--- src/rtl/oven_pkg.sv ---
// oven_pkg: shared types and constants for the oven cook timer.
// State encoding, BCD digit type and the MM:SS count bundle.
package oven_pkg;

  typedef enum logic [2:0] {
    ST_IDLE    = 3'd0,
    ST_LOADED  = 3'd1,
    ST_RUNNING = 3'd2,
    ST_PAUSED  = 3'd3,
    ST_DONE    = 3'd4
  } state_t;

  typedef logic [3:0] bcd_t;

  typedef struct packed {
    bcd_t m_t;
    bcd_t m_o;
    bcd_t s_t;
    bcd_t s_o;
  } mmss_t;

  localparam bcd_t SEC_TENS_MAX = 4'd5;
  localparam bcd_t DIGIT_MAX    = 4'd9;

  function automatic bcd_t clamp_digit(
    input bcd_t d,
    input bcd_t lim
  );
    return (d > lim) ? lim : d;
  endfunction

endpackage

--- src/rtl/bcd_mmss_dec.sv ---
// bcd_mmss_dec: combinational one-second decrement of an MM:SS BCD count.
// Borrow ripples seconds->minutes; 00:00 saturates; nxt_zero flags a zero result.
module bcd_mmss_dec
  import oven_pkg::*;
(
  input  mmss_t cur,
  output mmss_t nxt,
  output logic  nxt_zero
);

  // Ripple-borrow decrement, seconds tens wraps to 5, ones digits wrap to 9
  always_comb begin
    nxt = cur;
    if (cur == '0) begin
      nxt = '0;
    end else if (cur.s_o != 4'd0) begin
      nxt.s_o = cur.s_o - 4'd1;
    end else begin
      nxt.s_o = DIGIT_MAX;
      if (cur.s_t != 4'd0) begin
        nxt.s_t = cur.s_t - 4'd1;
      end else begin
        nxt.s_t = SEC_TENS_MAX;
        if (cur.m_o != 4'd0) begin
          nxt.m_o = cur.m_o - 4'd1;
        end else begin
          nxt.m_o = DIGIT_MAX;
          nxt.m_t = cur.m_t - 4'd1;
        end
      end
    end
    nxt_zero = (nxt == '0);
  end

endmodule

--- src/rtl/cook_timer.sv ---
// cook_timer: captures a BCD MM:SS cook time and counts it down at 1 Hz.
// Optional door interlock (PAUSED state, door_open port) under DOOR_INTERLOCK_EN.
module cook_timer
  import oven_pkg::*;
#(
  parameter int ALARM_SECS = 5,
  parameter int MIN_MAX    = 99
) (
  input  logic       clk,
  input  logic       rst,
  input  logic       tick_1hz,
  input  logic       load,
  input  logic       start,
  input  logic       cancel,
  input  logic [3:0] in_d0,
  input  logic [3:0] in_d1,
  input  logic [3:0] in_d2,
  input  logic [3:0] in_d3,
`ifdef DOOR_INTERLOCK_EN
  input  logic       door_open,
`endif
  output logic [3:0] cnt_d0,
  output logic [3:0] cnt_d1,
  output logic [3:0] cnt_d2,
  output logic [3:0] cnt_d3,
  output logic       heating,
  output logic       done,
  output logic [2:0] state_o
);

  localparam bcd_t       MM_T       = bcd_t'(MIN_MAX / 10);
  localparam bcd_t       MM_O       = bcd_t'(MIN_MAX % 10);
  localparam logic [6:0] MM_BIN     = 7'(MIN_MAX);
  localparam logic [3:0] ALARM_LAST = 4'(ALARM_SECS - 1);

  state_t     state_q, state_d;
  mmss_t      cnt_q, cnt_d;
  logic [3:0] alarm_q, alarm_d;
  logic       heat_q, heat_d;
  logic       done_q, done_d;

  mmss_t      san;
  logic [6:0] min_bin;
  logic       san_nz;

  mmss_t      dec_nxt;
  logic       dec_zero;

  logic       door;
  logic       load_ok, start_ok, pause_ok;
  logic       run_tick, alarm_tick;
  logic       sel_cancel, sel_load, sel_start;
  logic       sel_pause, sel_run, sel_alarm;

`ifdef DOOR_INTERLOCK_EN
  assign door = door_open;
`else
  assign door = 1'b0;
`endif

  bcd_mmss_dec u_dec (
    .cur      (cnt_q),
    .nxt      (dec_nxt),
    .nxt_zero (dec_zero)
  );

  // Clamp entered digits to a legal MM:SS and cap minutes at MIN_MAX
  always_comb begin
    san.s_o = clamp_digit(in_d0, DIGIT_MAX);
    san.s_t = clamp_digit(in_d1, SEC_TENS_MAX);
    san.m_o = clamp_digit(in_d2, DIGIT_MAX);
    san.m_t = clamp_digit(in_d3, DIGIT_MAX);
    min_bin = 7'(san.m_t) * 7'd10 + 7'(san.m_o);
    if (min_bin > MM_BIN) begin
      san.m_t = MM_T;
      san.m_o = MM_O;
    end
    san_nz = (san != '0);
  end

  // Qualify each request, then resolve cancel > load > start > door > tick
  always_comb begin
    load_ok    = load & san_nz &
                 (state_q inside {ST_IDLE, ST_LOADED, ST_DONE});
    start_ok   = start & ~door &
                 (state_q inside {ST_LOADED, ST_PAUSED});
`ifdef DOOR_INTERLOCK_EN
    pause_ok   = door & (state_q == ST_RUNNING);
`else
    pause_ok   = 1'b0;
`endif
    run_tick   = tick_1hz & (state_q == ST_RUNNING);
    alarm_tick = tick_1hz & (state_q == ST_DONE);

    sel_cancel = cancel;
    sel_load   = ~cancel & load_ok;
    sel_start  = ~cancel & ~load_ok & start_ok;
    sel_pause  = ~cancel & pause_ok;
    sel_run    = ~cancel & ~pause_ok & run_tick;
    sel_alarm  = ~cancel & ~load_ok & alarm_tick;
  end

  // Next-state, next-count and registered output values
  always_comb begin
    state_d = state_q;
    cnt_d   = cnt_q;
    alarm_d = alarm_q;
    unique case (1'b1)
      sel_cancel: begin
        state_d = ST_IDLE;
        cnt_d   = '0;
        alarm_d = '0;
      end
      sel_load: begin
        state_d = ST_LOADED;
        cnt_d   = san;
        alarm_d = '0;
      end
      sel_start: begin
        state_d = ST_RUNNING;
      end
      sel_pause: begin
        state_d = ST_PAUSED;
      end
      sel_run: begin
        cnt_d = dec_nxt;
        if (dec_zero) begin
          state_d = ST_DONE;
          alarm_d = '0;
        end
      end
      sel_alarm: begin
        if (alarm_q == ALARM_LAST) begin
          state_d = ST_IDLE;
          cnt_d   = '0;
          alarm_d = '0;
        end else begin
          alarm_d = alarm_q + 4'd1;
        end
      end
      default: begin
      end
    endcase
    heat_d = (state_d == ST_RUNNING);
    done_d = (state_d == ST_DONE);
  end

  // State, count, alarm counter and output registers
  always_ff @(posedge clk or posedge rst) begin
    if (rst) begin
      state_q <= ST_IDLE;
      cnt_q   <= '0;
      alarm_q <= '0;
      heat_q  <= 1'b0;
      done_q  <= 1'b0;
    end else begin
      state_q <= state_d;
      cnt_q   <= cnt_d;
      alarm_q <= alarm_d;
      heat_q  <= heat_d;
      done_q  <= done_d;
    end
  end

  assign cnt_d0  = cnt_q.s_o;
  assign cnt_d1  = cnt_q.s_t;
  assign cnt_d2  = cnt_q.m_o;
  assign cnt_d3  = cnt_q.m_t;
  assign heating = heat_q & ~door;
  assign done    = done_q;
  assign state_o = state_q;

endmodule

--- config.mk ---
export PLATFORM = asap7
export DESIGN_NAME = cook_timer
export DESIGN_NICKNAME = d
export VERILOG_FILES = /design/src/rtl/oven_pkg.sv /design/src/rtl/bcd_mmss_dec.sv /design/src/rtl/cook_timer.sv
export SDC_FILE = /design/constraint.sdc
export NUM_CORES = 1
export LEC_CHECK = 0
export CORE_MARGIN = 1
export CORE_UTILIZATION = 28
export CORNER = TC
export DETAILED_ROUTE_END_ITERATION = 10
export DONT_BUFFER_PORTS = 1
export HOLD_SLACK_MARGIN = 12.0
export PLACE_DENSITY = 0.45
export SYNTH_ARGS = -nofsm -noshare
export SYNTH_HDL_FRONTEND = slang
export SYNTH_SLANG_ARGS = --single-unit
--- constraint.sdc ---
# times in ps, capacitances in fF
create_clock -name clk -period 739 [get_ports clk]
set_clock_uncertainty 5 [all_clocks]
set_input_delay 147.8 -clock clk [delete_from_list [all_inputs] [get_ports clk]]
set_output_delay 147.8 -clock clk [all_outputs]
set_load 2 [all_outputs]
==> impl_metrics.env, run 1 <==
export IMPL_dp_final_hpwl_um=656.7
export IMPL_port_buffers=0
export IMPL_detailedRoute_firstPassIterationCount=4
export IMPL_cts_num_sinks=25
export IMPL_path_max_fanout=17
export IMPL_power_share_sequential=0.361
export IMPL_route_detailed_wl_per_inst_um=2.524
export IMPL_timing_critical_path_slowest_cell_delay_ps=97
export IMPL_die_area_um2=157.6
export IMPL_core_um2=107.5
export IMPL_drcViolationCount=0
export IMPL_worstHoldPathType="flip-flop to flip-flop"
export IMPL_crit_chain="AND5x2 > AND5x2 > AOI21x1 > OR5x1 > OR4x1 > OA211x2"
export IMPL_clock_latency_of_the_later_clocked_register_in_the_worst_skew_pair_ps=54
export IMPL_drive_gt1_frac=0.2266
export IMPL_synth_avg_cell_area_um2=0.1283
export IMPL_grt_setup_unrepaired="no"
export IMPL_num_rows=38
export IMPL_psw_uw=38.47
export IMPL_all_layer_global_routing_usage=0.06243
export IMPL_initial_core_util=0.2902
export IMPL_synth_compound_area_share=0.2871
export IMPL_postRouteAntennaNets=0
export IMPL_timing_critical_path_buf_inv=0
export IMPL_number_of_hold_slack_violations_in_the_final_timing_report=0
export IMPL_top_level_ports=43
export IMPL_power_per_cell_area_nw_per_um2=2754
export IMPL_mostFrequentLayoutCell="INVx1_ASAP7_75t_R"
export IMPL_ys_seq_area_frac=0.3039
export IMPL_run_status="complete, no violations"
export IMPL_p_sw_frac=0.4193
export IMPL_worstSetupEndpointType="flip-flop"
export IMPL_crit_arrival_ps=456
export IMPL_vias=2485
export IMPL_postCtsHoldBufs=0
export IMPL_slew_violations=0
export IMPL_final_nets=279
export IMPL_drv_cap=0
export IMPL_post_synth_inst_count=243
export IMPL_mostFrequentLayoutCells="INVx1_ASAP7_75t_R (31), DFFASRHQNx1_ASAP7_75t_R (25), TIEHIx1_ASAP7_75t_R (25)"
export IMPL_syn_area_um2=31.19
export IMPL_tightest_slew_ps=229.4
export IMPL_grt_pass1_vias=2165
export IMPL_timing_limited_maximum_frequency_ghz=2.440
export IMPL_synthXorXnorAreaFrac=0.005143
export IMPL_vias_per_cell=7.485
export IMPL_antenna_cells_inserted=0
export IMPL_cp_top_family="simple AND/OR/NAND/NOR gates"
export IMPL_timing_setup_critical_path_class="flip-flop to flip-flop"
export IMPL_p_comb_frac=0.384
export IMPL_flow_area_growth_from_synthesis_pct=6.824
export IMPL_grt_max_degree=26
export IMPL_grt_overflow=0
export IMPL_cpMaxStageDelayCell="DFFASRHQNx1_ASAP7_75t_R"
export IMPL_tritoncts="done"
export IMPL_max_slew_margin_rel=0.2831
export IMPL_yosys_warnings=1
export IMPL_cts_made_buffers=3
export IMPL_clkPwrFrac=0.255
export IMPL_cts_resized=0
export IMPL_post_cts_setup_buffer_count=0
export IMPL_die_width_um=12.55
export IMPL_synth_simple_area_share=0.3072
export IMPL_gp_routability_congestion=0.5574
export IMPL_timing_hold_ws_ps=71.60
export IMPL_clkTransAtPathRegs_ps=49
export IMPL_crit_path_frequent_cell="AND5x2_ASAP7_75t_R"
export IMPL_cts_root_buf="BUFx2_ASAP7_75t_R"
export IMPL_cp_required_ps=785
export IMPL_finalSetupViolCount=0
export IMPL_post_route_period_util=0.5545
export IMPL_ys_seq_elements=25
export IMPL_drtIter0Drc=88
export IMPL_finalWirelength_um=838
export IMPL_cellLeakagePower_uw=0.02142
export IMPL_synth_comb_area_leader="simple AND/OR/NAND/NOR gates"
export IMPL_ir_drop_mv=0.7203
export IMPL_ctsLongestPathBuffers=2
export IMPL_timing_setup_tns_ps=0
export IMPL_post_synth_fa_ha_maj_area_fraction=0
export IMPL_final_core_utilization=0.3100
export IMPL_netlist_cell_type_count=39
export IMPL_ctsHtreeMaxLevel=1
export IMPL_global_route_wire_length_before_repair_mm=1.253
export IMPL_cell_internal_pwr_uw=53.27
export IMPL_startpoint_kind_of_the_worst_setup_timing_path="flip-flop"
export IMPL_timing_final_crit_period_ps=409.8
export IMPL_die_height_um=12.55
==> worst reg2reg max path, stage delays in order, from the launching register on <==
cell,delay [ps]
DFFASRHQNx1_ASAP7_75t_R,97
AND5x2_ASAP7_75t_R,77
AND5x2_ASAP7_75t_R,67
AOI21x1_ASAP7_75t_R,16
OR5x1_ASAP7_75t_R,52
OR4x1_ASAP7_75t_R,50
OA211x2_ASAP7_75t_R,44
==> synthesized netlist by cell type (all sizes together) <==
cell       number  area share
AO221           7       0.033
AND2           11       0.031
OA21           15       0.049
BUF            15       0.050
AOI221          1      0.0065
DFFASRHQN      25        0.30
AO211           1      0.0075
AO22            2      0.0084
XNOR2           1      0.0051
AND4           10       0.033
NAND2           8       0.022
NAND3           5       0.026
NOR2            9       0.025
OAI22           1      0.0047
INV            32       0.045
OR4             6       0.020
OR3             8       0.022
AO21           17       0.048
NOR3            1      0.0051
OAI21           6       0.022
OA211           6       0.022
AO31            2       0.015
OR2            12       0.034
AO222           1      0.0056
AOI211          1      0.0056
OA31            1      0.0070
AND3           13       0.037
OR5             6       0.022
AO32            5       0.019
AND5            5       0.030
AOI21           9       0.034
TIEHI           1      0.0014
==> sequential cells by signal, summed over array words and instances, names as in the netlist <==
name / cells
alarm_q: 4
cnt_d0: 4
cnt_d1: 4
cnt_d2: 4
cnt_d3: 4
done: 1
heat_q: 1
state_o: 3
==> cell type report <==
cell class / count / area [um^2]
Sequential cell: 25 / 9.477
Inverter: 32 / 1.414
Multi-Input combinational cell: 170 / 18.69
Fill cell: 522 / 74.17
Tap cell: 76 / 2.216
Tie cell: 25 / 1.094
Clock buffer: 4 / 0.4228
==> power by group through the flow <==
stage / registers, uW / clock network, uW / logic [uW]
2_1_floorplan: 32.0 / 0 / 35.5
3_3_place_gp: 34.1 / 0 / 35.5
3_5_place_dp: 34.1 / 0 / 35.3
4_1_cts: 33.1 / 24.3 / 35.4
5_1_grt: 33.4 / 25.1 / 37.3
6_report: 33.1 / 23.4 / 35.2
==> metal layers <==
metal	share of wire	up-vias	wire length (um)	GRT usage
M1	-	891	-	-
M2	0.40	1407	337	0.1484
M3	0.44	157	366	0.1122
M4	0.11	30	96	0.02564
M5	0.043	0	36	0.02087
M6	0	0	0	0
M7	0	-	0	0
==> worst paths after layout <==
check,from,end,slack (ps),depth (start not counted)
worst min-delay path,state_o[2],state_o[2],72,1
worst max register to register,cnt_d0[0],heat_q,329,6
min in group asynchronous,rst,heat_q,125,1
worst min register to register,state_o[2],state_o[2],72,1
worst max-delay path,cnt_d0[0],heat_q,329,6
max in group asynchronous,rst,state_o[2],569,1
==> metrics by stage <==
stage / std cells / power, uW / worst slack, ps / cell area [um^2]
6_report: 332 / 91.76 / 329.2 / 33.32
3_5_place_dp: 328 / 69.42 / 323.7 / 32.89
4_1_cts: 332 / 92.77 / 334.5 / 33.32
3_3_place_gp: 328 / 69.59 / 326.0 / 32.89
5_1_grt: 332 / 95.72 / 321.0 / 33.32
2_1_floorplan: 267 / 67.52 / 342.0 / 32.24
==> logic make-up (layout without fill, tap and decap cells) <==
| logic type | Yosys count | count (layout) |
|---|---|---|
| AND/OR/NAND/NOR | 94 | 94 |
| other | 1 | 25 |
| AO/OA/AOI/OAI | 75 | 75 |
| buffers and inverters | 47 | 36 |
| XOR/XNOR | 1 | 1 |
| flip-flops | 25 | 25 |
Power figures use the tool's default switching activity.
==> run 2, diff against run 1 <==
==> constraint.sdc (replaced) <==
# times in ps, capacitances in fF
create_clock -name clk -period 380 [get_ports clk]
set_clock_uncertainty 5 [all_clocks]
set_input_delay 76 -clock clk [delete_from_list [all_inputs] [get_ports clk]]
set_output_delay 76 -clock clk [all_outputs]
set_load 2 [all_outputs]
==> run 2 against run 1 <==
  * Register-to-register slack lost 310 ps
  * Maximum frequency grew 14%
  * First-iteration DRC count shrank 25%
  * Cell count grew 5.1%
  * Worst hold slack lost 55 ps
  * Clock power grew 100%
  * Critical path depth is the same
  * Sequential cell count is the same
  * Final area grew 4.6%
  * Via count grew 2.7%
  * Sequential power grew 84%
  * Die area is the same
  * Critical path type unchanged
  * Largest cell class unchanged
  * Highest routed layer unchanged
==> impl_metrics.env, run 2 (synthesis results as in run 1) <==
export IMPL_run_status="complete, no violations"
export IMPL_route_detailed_wl_per_inst_um=2.519
export IMPL_timing_limited_maximum_frequency_ghz=2.771
export IMPL_grt_m3_usage=0.1243
export IMPL_ir_drop_mv=1.588
export IMPL_clkTransAtPathRegs_ps=50
export IMPL_vias_per_cell=7.312
export IMPL_clock_latency_of_the_later_clocked_register_in_the_worst_skew_pair_ps=54
export IMPL_drtIter0Drc=66
export IMPL_gp_routability_congestion=0.5580
export IMPL_flow_area_growth_from_synthesis_pct=11.78
export IMPL_cts_made_buffers=3
export IMPL_top_level_ports=43
export IMPL_grt_m4_usage=0.02342
export IMPL_finalSetupViolCount=0
export IMPL_grt_overflow=0
export IMPL_timing_final_crit_period_ps=360.9
export IMPL_ctsLongestPathBuffers=2
export IMPL_cellLeakagePower_uw=0.02407
export IMPL_drcViolationCount=0
export IMPL_cts_resized=0
export IMPL_worstHoldPathType="primary input to flip-flop"
export IMPL_cp_required_ps=430
export IMPL_cts_num_sinks=25
export IMPL_grt_most_used_layer="M2"
export IMPL_die_width_um=12.55
export IMPL_min_path_cells=1
export IMPL_fillCellCount=555
export IMPL_timing_setup_tns_ps=0
export IMPL_slew_violations=0
export IMPL_layout_cells_non_filler=349
export IMPL_port_buffers=0
export IMPL_die_height_um=12.55
export IMPL_drv_cap=0
export IMPL_grt_pass1_vias=2265
export IMPL_core_um2=107.5
export IMPL_startpoint_kind_of_the_worst_setup_timing_path="flip-flop"
export IMPL_worst_r2r_cell_count=6
export IMPL_detailedRoute_firstPassIterationCount=4
export IMPL_mostFrequentLayoutCell="INVx1_ASAP7_75t_R"
export IMPL_final_nets=296
export IMPL_tritoncts="done"
export IMPL_hold_path_startpoint="in_d2[3]"
export IMPL_power_per_cell_area_nw_per_um2=5352
export IMPL_postCtsHoldBufs=0
export IMPL_crit_reg2reg_launch="cnt_d1[0]"
export IMPL_postRouteAntennaNets=0
export IMPL_crit_arrival_ps=410
export IMPL_all_layer_global_routing_usage=0.06575
export IMPL_placed_cells_incl_taps=345
export IMPL_vias=2552
export IMPL_cts_root_buf="BUFx2_ASAP7_75t_R"
export IMPL_post_cts_setup_buffer_count=0
export IMPL_grt_max_degree=26
export IMPL_global_route_wire_length_before_repair_mm=1.312
export IMPL_worstSetupEndpointType="flip-flop"
export IMPL_post_route_period_util=0.9498
export IMPL_ctsHtreeMaxLevel=1
export IMPL_reg2reg_to="heat_q"
export IMPL_grt_util_m2=0.1551
export IMPL_finalWirelength_um=879
export IMPL_tightest_slew_ps=226.7
export IMPL_path_max_fanout=10
export IMPL_timing_setup_critical_path_class="flip-flop to flip-flop"
export IMPL_mostFrequentLayoutCells="INVx1_ASAP7_75t_R (31), DFFASRHQNx1_ASAP7_75t_R (25), TIEHIx1_ASAP7_75t_R (25)"
export IMPL_num_rows=38
export IMPL_holdPathEnd="cnt_d2[3]"
export IMPL_number_of_hold_slack_violations_in_the_final_timing_report=0
export IMPL_drive_gt1_frac=0.2747
export IMPL_die_area_um2=157.6
export IMPL_max_slew_margin_rel=0.2915
export IMPL_grt_setup_unrepaired="no"
export IMPL_antenna_cells_inserted=0
export IMPL_initial_core_util=0.2902
export IMPL_dp_final_hpwl_um=697.5
export IMPL_reg2reg_setup_slack_ps=19
run 2: cell count changes in the layout (fill, tap and decap cells not counted):
cell	change
BUFx3_ASAP7_75t_R	+16
BUFx6f_ASAP7_75t_R	+1
run 2: worst max-delay path: stages (launching register included):
cell                     delay [ps]
DFFASRHQNx1_ASAP7_75t_R          71
AND5x2_ASAP7_75t_R               65
AND5x2_ASAP7_75t_R               59
NOR3x1_ASAP7_75t_R               21
OR5x1_ASAP7_75t_R                45
OR4x1_ASAP7_75t_R                49
OA211x2_ASAP7_75t_R              43
run 2: area by class of cell:
type                            instances  area, um^2  share of cell area
Clock buffer                            4      0.4228             0.01213
Tie cell                               25       1.094             0.03137
Tap cell                               76       2.216             0.06357
Inverter                               32       1.414             0.04057
Multi-Input combinational cell        170       18.69              0.5362
Sequential cell                        25       9.477              0.2719
Timing Repair Buffer                   17       1.545             0.04433
run 2: power breakdown:
part	switching [uW]	internal [uW]
Sequential	5.73	55.2
Clock	27.5	19.3
Combinational	44.8	34.1
Total	78.0	109
run 2: how the worst max path moves through the flow:
stage	startpoint	endpoint	slack [ps]	depth (start not counted)
final	cnt_d1[0]	heat_q	19	6
after global routing	cnt_d1[0]	heat_q	10	7
after floorplan	cnt_d1[1]	heat_q	38	8
after detailed placement	cnt_d1[0]	heat_q	26	7
after global placement	cnt_d1[0]	heat_q	30	6
after CTS	cnt_d1[0]	heat_q	21	7
run 2: per-layer routing:
layer / vias up / wire (um)
M2: 1440 / 350
M1: 925 / -
M7: - / 0
M6: 0 / 0
M4: 23 / 93
M5: 0 / 31
M3: 164 / 403
run 2: metrics by stage:
| step | worst slack (ps) | hold WS [ps] | utilization | power [uW] | cell area (um^2) |
|---|---|---|---|---|---|
| 5_1_grt | 10.39 | 12.91 | 0.3243 | 193.3 | 34.86 |
| 2_1_floorplan | 38.10 | 69.02 | - | 131.3 | 32.24 |
| 3_3_place_gp | 29.64 | 75.43 | 0.3204 | 141.9 | 34.44 |
| 3_5_place_dp | 26.14 | 74.18 | 0.3204 | 141.6 | 34.44 |
| 4_1_cts | 20.68 | 15.02 | 0.3243 | 187.0 | 34.86 |
| 6_report | 19.07 | 16.11 | 0.3243 | 186.6 | 34.86 |
==> run 3, diff against run 2 <==
--- a/config.mk
+++ b/config.mk
@@ -5,6 +5,7 @@
 export SDC_FILE = /design/constraint.sdc
 export NUM_CORES = 1
 export LEC_CHECK = 0
+export ABC_AREA = 1
 export CORE_MARGIN = 1
 export CORE_UTILIZATION = 28
 export CORNER = TC
==> run 3 against run 2 <==
  * Synthesized cell count increased by 17%
  * Via count decreased by 2.5%
  * Count of clock-buffer cells in the layout is the same
  * Non-clock buffer count increased by 9
  * Global-route usage decreased by 0.86 points
  * Critical path type unchanged
  * Critical endpoint unchanged
  * Largest cell class unchanged
==> impl_metrics.env, run 3 <==
export IMPL_post_route_period_util=0.9501
export IMPL_postRouteAntennaNets=0
export IMPL_netlist_top_cells_count="INVx1_ASAP7_75t_R (53), NAND2x1_ASAP7_75t_R (41), NOR2x1_ASAP7_75t_R (26), OAI21x1_ASAP7_75t_R (26), DFFASRHQNx1_ASAP7_75t_R (25)"
export IMPL_detailedRoute_firstPassIterationCount=4
export IMPL_die_area_um2=168.8
export IMPL_hold_path_startpoint="in_d0[3]"
export IMPL_drive_gt1_frac=0.2462
export IMPL_crit_arrival_ps=394
export IMPL_drcViolationCount=0
export IMPL_cp_top_family="simple AND/OR/NAND/NOR gates"
export IMPL_vias=2488
export IMPL_ctsLongestPathBuffers=2
export IMPL_tightest_slew_ps=237.7
export IMPL_top_level_ports=43
export IMPL_slew_violations=0
export IMPL_all_layer_global_routing_usage=0.05717
export IMPL_multiInputGateArea_um2=21.61
export IMPL_grt_util_m2=0.1327
export IMPL_grt_max_degree=26
export IMPL_finalWorstSetupSlack_ps=18.98
export IMPL_path_max_fanout=5
export IMPL_ctsHtreeMaxLevel=1
export IMPL_dp_final_hpwl_um=642.6
export IMPL_grt_overflow=0
export IMPL_grt_most_used_layer="M2"
export IMPL_yosys_warnings=1
export IMPL_timing_setup_critical_path_class="flip-flop to flip-flop"
export IMPL_initial_core_util=0.2858
export IMPL_power_uw=223.6
export IMPL_mostFrequentLayoutCell="INVx1_ASAP7_75t_R"
export IMPL_number_of_hold_slack_violations_in_the_final_timing_report=0
export IMPL_clock_latency_of_the_later_clocked_register_in_the_worst_skew_pair_ps=55
export IMPL_timing_final_crit_period_ps=361.0
export IMPL_gp_routability_congestion=0.5601
export IMPL_cts_num_sinks=25
export IMPL_grt_pass1_vias=2355
export IMPL_crit_reg2reg_launch="cnt_d2[2]"
export IMPL_flow_area_growth_from_synthesis_pct=17.06
export IMPL_crit_chain="NAND2x1 > NOR2x2 > NAND2x1 > NOR2x2 > NOR2x2 > NOR2x1 > AND2x2 > NAND3x1 > NOR2x1 > NAND2x1 > NAND2x2 > NOR2x2"
export IMPL_grt_setup_unrepaired="no"
export IMPL_core_um2=118.4
export IMPL_die_width_um=12.99
export IMPL_worstHoldPathType="primary input to flip-flop"
export IMPL_cellLeakagePower_uw=0.02791
export IMPL_timing_hold_ws_ps=34.59
export IMPL_worst_setup_path_startpoint="cnt_d2[2]"
export IMPL_worstSetupEndpointType="flip-flop"
export IMPL_mostFrequentLayoutCells="INVx1_ASAP7_75t_R (53), NAND2x1_ASAP7_75t_R (41), OAI21x1_ASAP7_75t_R (26)"
export IMPL_run_status="complete, no violations"
export IMPL_port_buffers=0
export IMPL_netlist_cell_type_count=29
export IMPL_layout_cells_non_filler=413
export IMPL_finalSetupViolCount=0
export IMPL_timing_critical_path_buf_inv=0
export IMPL_grt_m3_usage=0.1142
export IMPL_startpoint_kind_of_the_worst_setup_timing_path="flip-flop"
export IMPL_timing_critical_path_slowest_cell_delay_ps=75
export IMPL_final_nets=356
export IMPL_syn_area_um2=33.84
export IMPL_route_detailed_wl_per_inst_um=1.898
export IMPL_max_slew_margin_rel=0.2573
export IMPL_synth_avg_cell_area_um2=0.1192
export IMPL_yosys_cell_count_top_type="INVx1_ASAP7_75t_R"
export IMPL_seqCellArea_um2=9.477
export IMPL_tritoncts="done"
export IMPL_die_height_um=12.99
export IMPL_crit_path_frequent_cell="NOR2x2_ASAP7_75t_R"
export IMPL_yosysTopAreaCellShare=0.2801
export IMPL_ys_seq_elements=25
export IMPL_num_rows=40
export IMPL_vias_per_cell=6.024
export IMPL_global_route_wire_length_before_repair_mm=1.198
export IMPL_post_synth_inst_count=284
export IMPL_postCtsHoldBufs=0
export IMPL_drtIter0Drc=40
export IMPL_timing_limited_maximum_frequency_ghz=2.770
export IMPL_postSynth_topFlopCell="DFFASRHQNx1_ASAP7_75t_R"
export IMPL_cp_required_ps=413
export IMPL_finalWirelength_um=784
export IMPL_ys_seq_area_frac=0.2801
export IMPL_placed_cells_incl_taps=405
export IMPL_dp_worst_setup_slack_ps=9.672
export IMPL_synth_top_cells_by_area="DFFASRHQNx1_ASAP7_75t_R (28%), NAND2x1_ASAP7_75t_R (11%), OAI21x1_ASAP7_75t_R (9.0%)"
export IMPL_clkTransAtPathRegs_ps=30
export IMPL_postSynth_asyncResetShare=1.000
export IMPL_grt_m4_usage=0.02225
export IMPL_antenna_cells_inserted=0
export IMPL_post_synth_top_area_cell="DFFASRHQNx1_ASAP7_75t_R"
export IMPL_fillCellCount=610
export IMPL_cts_made_buffers=3
export IMPL_cts_root_buf="BUFx4_ASAP7_75t_R"
export IMPL_drv_cap=0
export IMPL_cpMaxStageDelayCell="DFFASRHQNx1_ASAP7_75t_R"
export IMPL_ir_drop_mv=2.101
export IMPL_timing_setup_tns_ps=0
export IMPL_power_per_cell_area_nw_per_um2=5645
[run 3: power breakdown]
group          switching (uW)  internal, uW
registers                5.88          58.2
clock network            25.3          17.1
logic                    71.9          45.2
[run 3: final cells by class]
cell class	instances	area share
Multi-Input combinational cell	199	0.5455
Sequential cell	25	0.2392
Inverter	54	0.06036
Timing Repair Buffer	26	0.05889
Tap cell	80	0.05889
Tie cell	25	0.02760
Clock buffer	4	0.009569
[run 3: worst min-delay path, delay by kind of cell]
kind             cells  cell delay [ps]
AND/OR/NAND/NOR      2               20
AO/OA/AOI/OAI        1               17
[run 3: kinds of logic (layout without fill, tap and decap cells)]
family / count (synthesis) / in the layout / synth area share
AO/OA/AOI/OAI: 66 / 66 / 0.2184
AND/OR/NAND/NOR: 127 / 128 / 0.3903
flip-flops: 25 / 25 / 0.2801
other: 1 / 25 / 0.001293
buffers and inverters: 60 / 84 / 0.08617
XOR/XNOR: 5 / 5 / 0.02370
[run 3: timing repair]
| action | 4_1_cts | 5_1_grt |
|---|---|---|
| resized for setup | 0 | 2 |
| setup endpoints to repair | 0 | 5 |
| setup buffers | 0 | 3 |
[run 3: final timing paths]
path                                   end  slack (ps)  depth (start not counted)
worst max-delay path                heat_q          19                         12
worst min-delay path             cnt_d0[1]          35                          3
worst max register to register      heat_q          19                         12
worst min register to register  alarm_q[0]          59                          1
max in group asynchronous        cnt_d3[2]         278                          1
min in group asynchronous       state_o[0]          54                          1
[run 3: stage by stage]
step           instance area, um^2  utilization
6_report                     39.61       0.3346
3_5_place_dp                 38.71       0.3270
4_1_cts                      39.09       0.3302
2_1_floorplan                34.89            -
3_3_place_gp                 38.71       0.3270
5_1_grt                      39.61       0.3346
[run 3: metal layers]
metal  share of wire  wire (um)  vias to the layer above
M1                 -          -                      985
M2              0.41        323                     1391
M3              0.48        375                       95
M4             0.082         64                       17
M5             0.027         21                        0
M6                 0          0                        0
M7                 0          0                        -
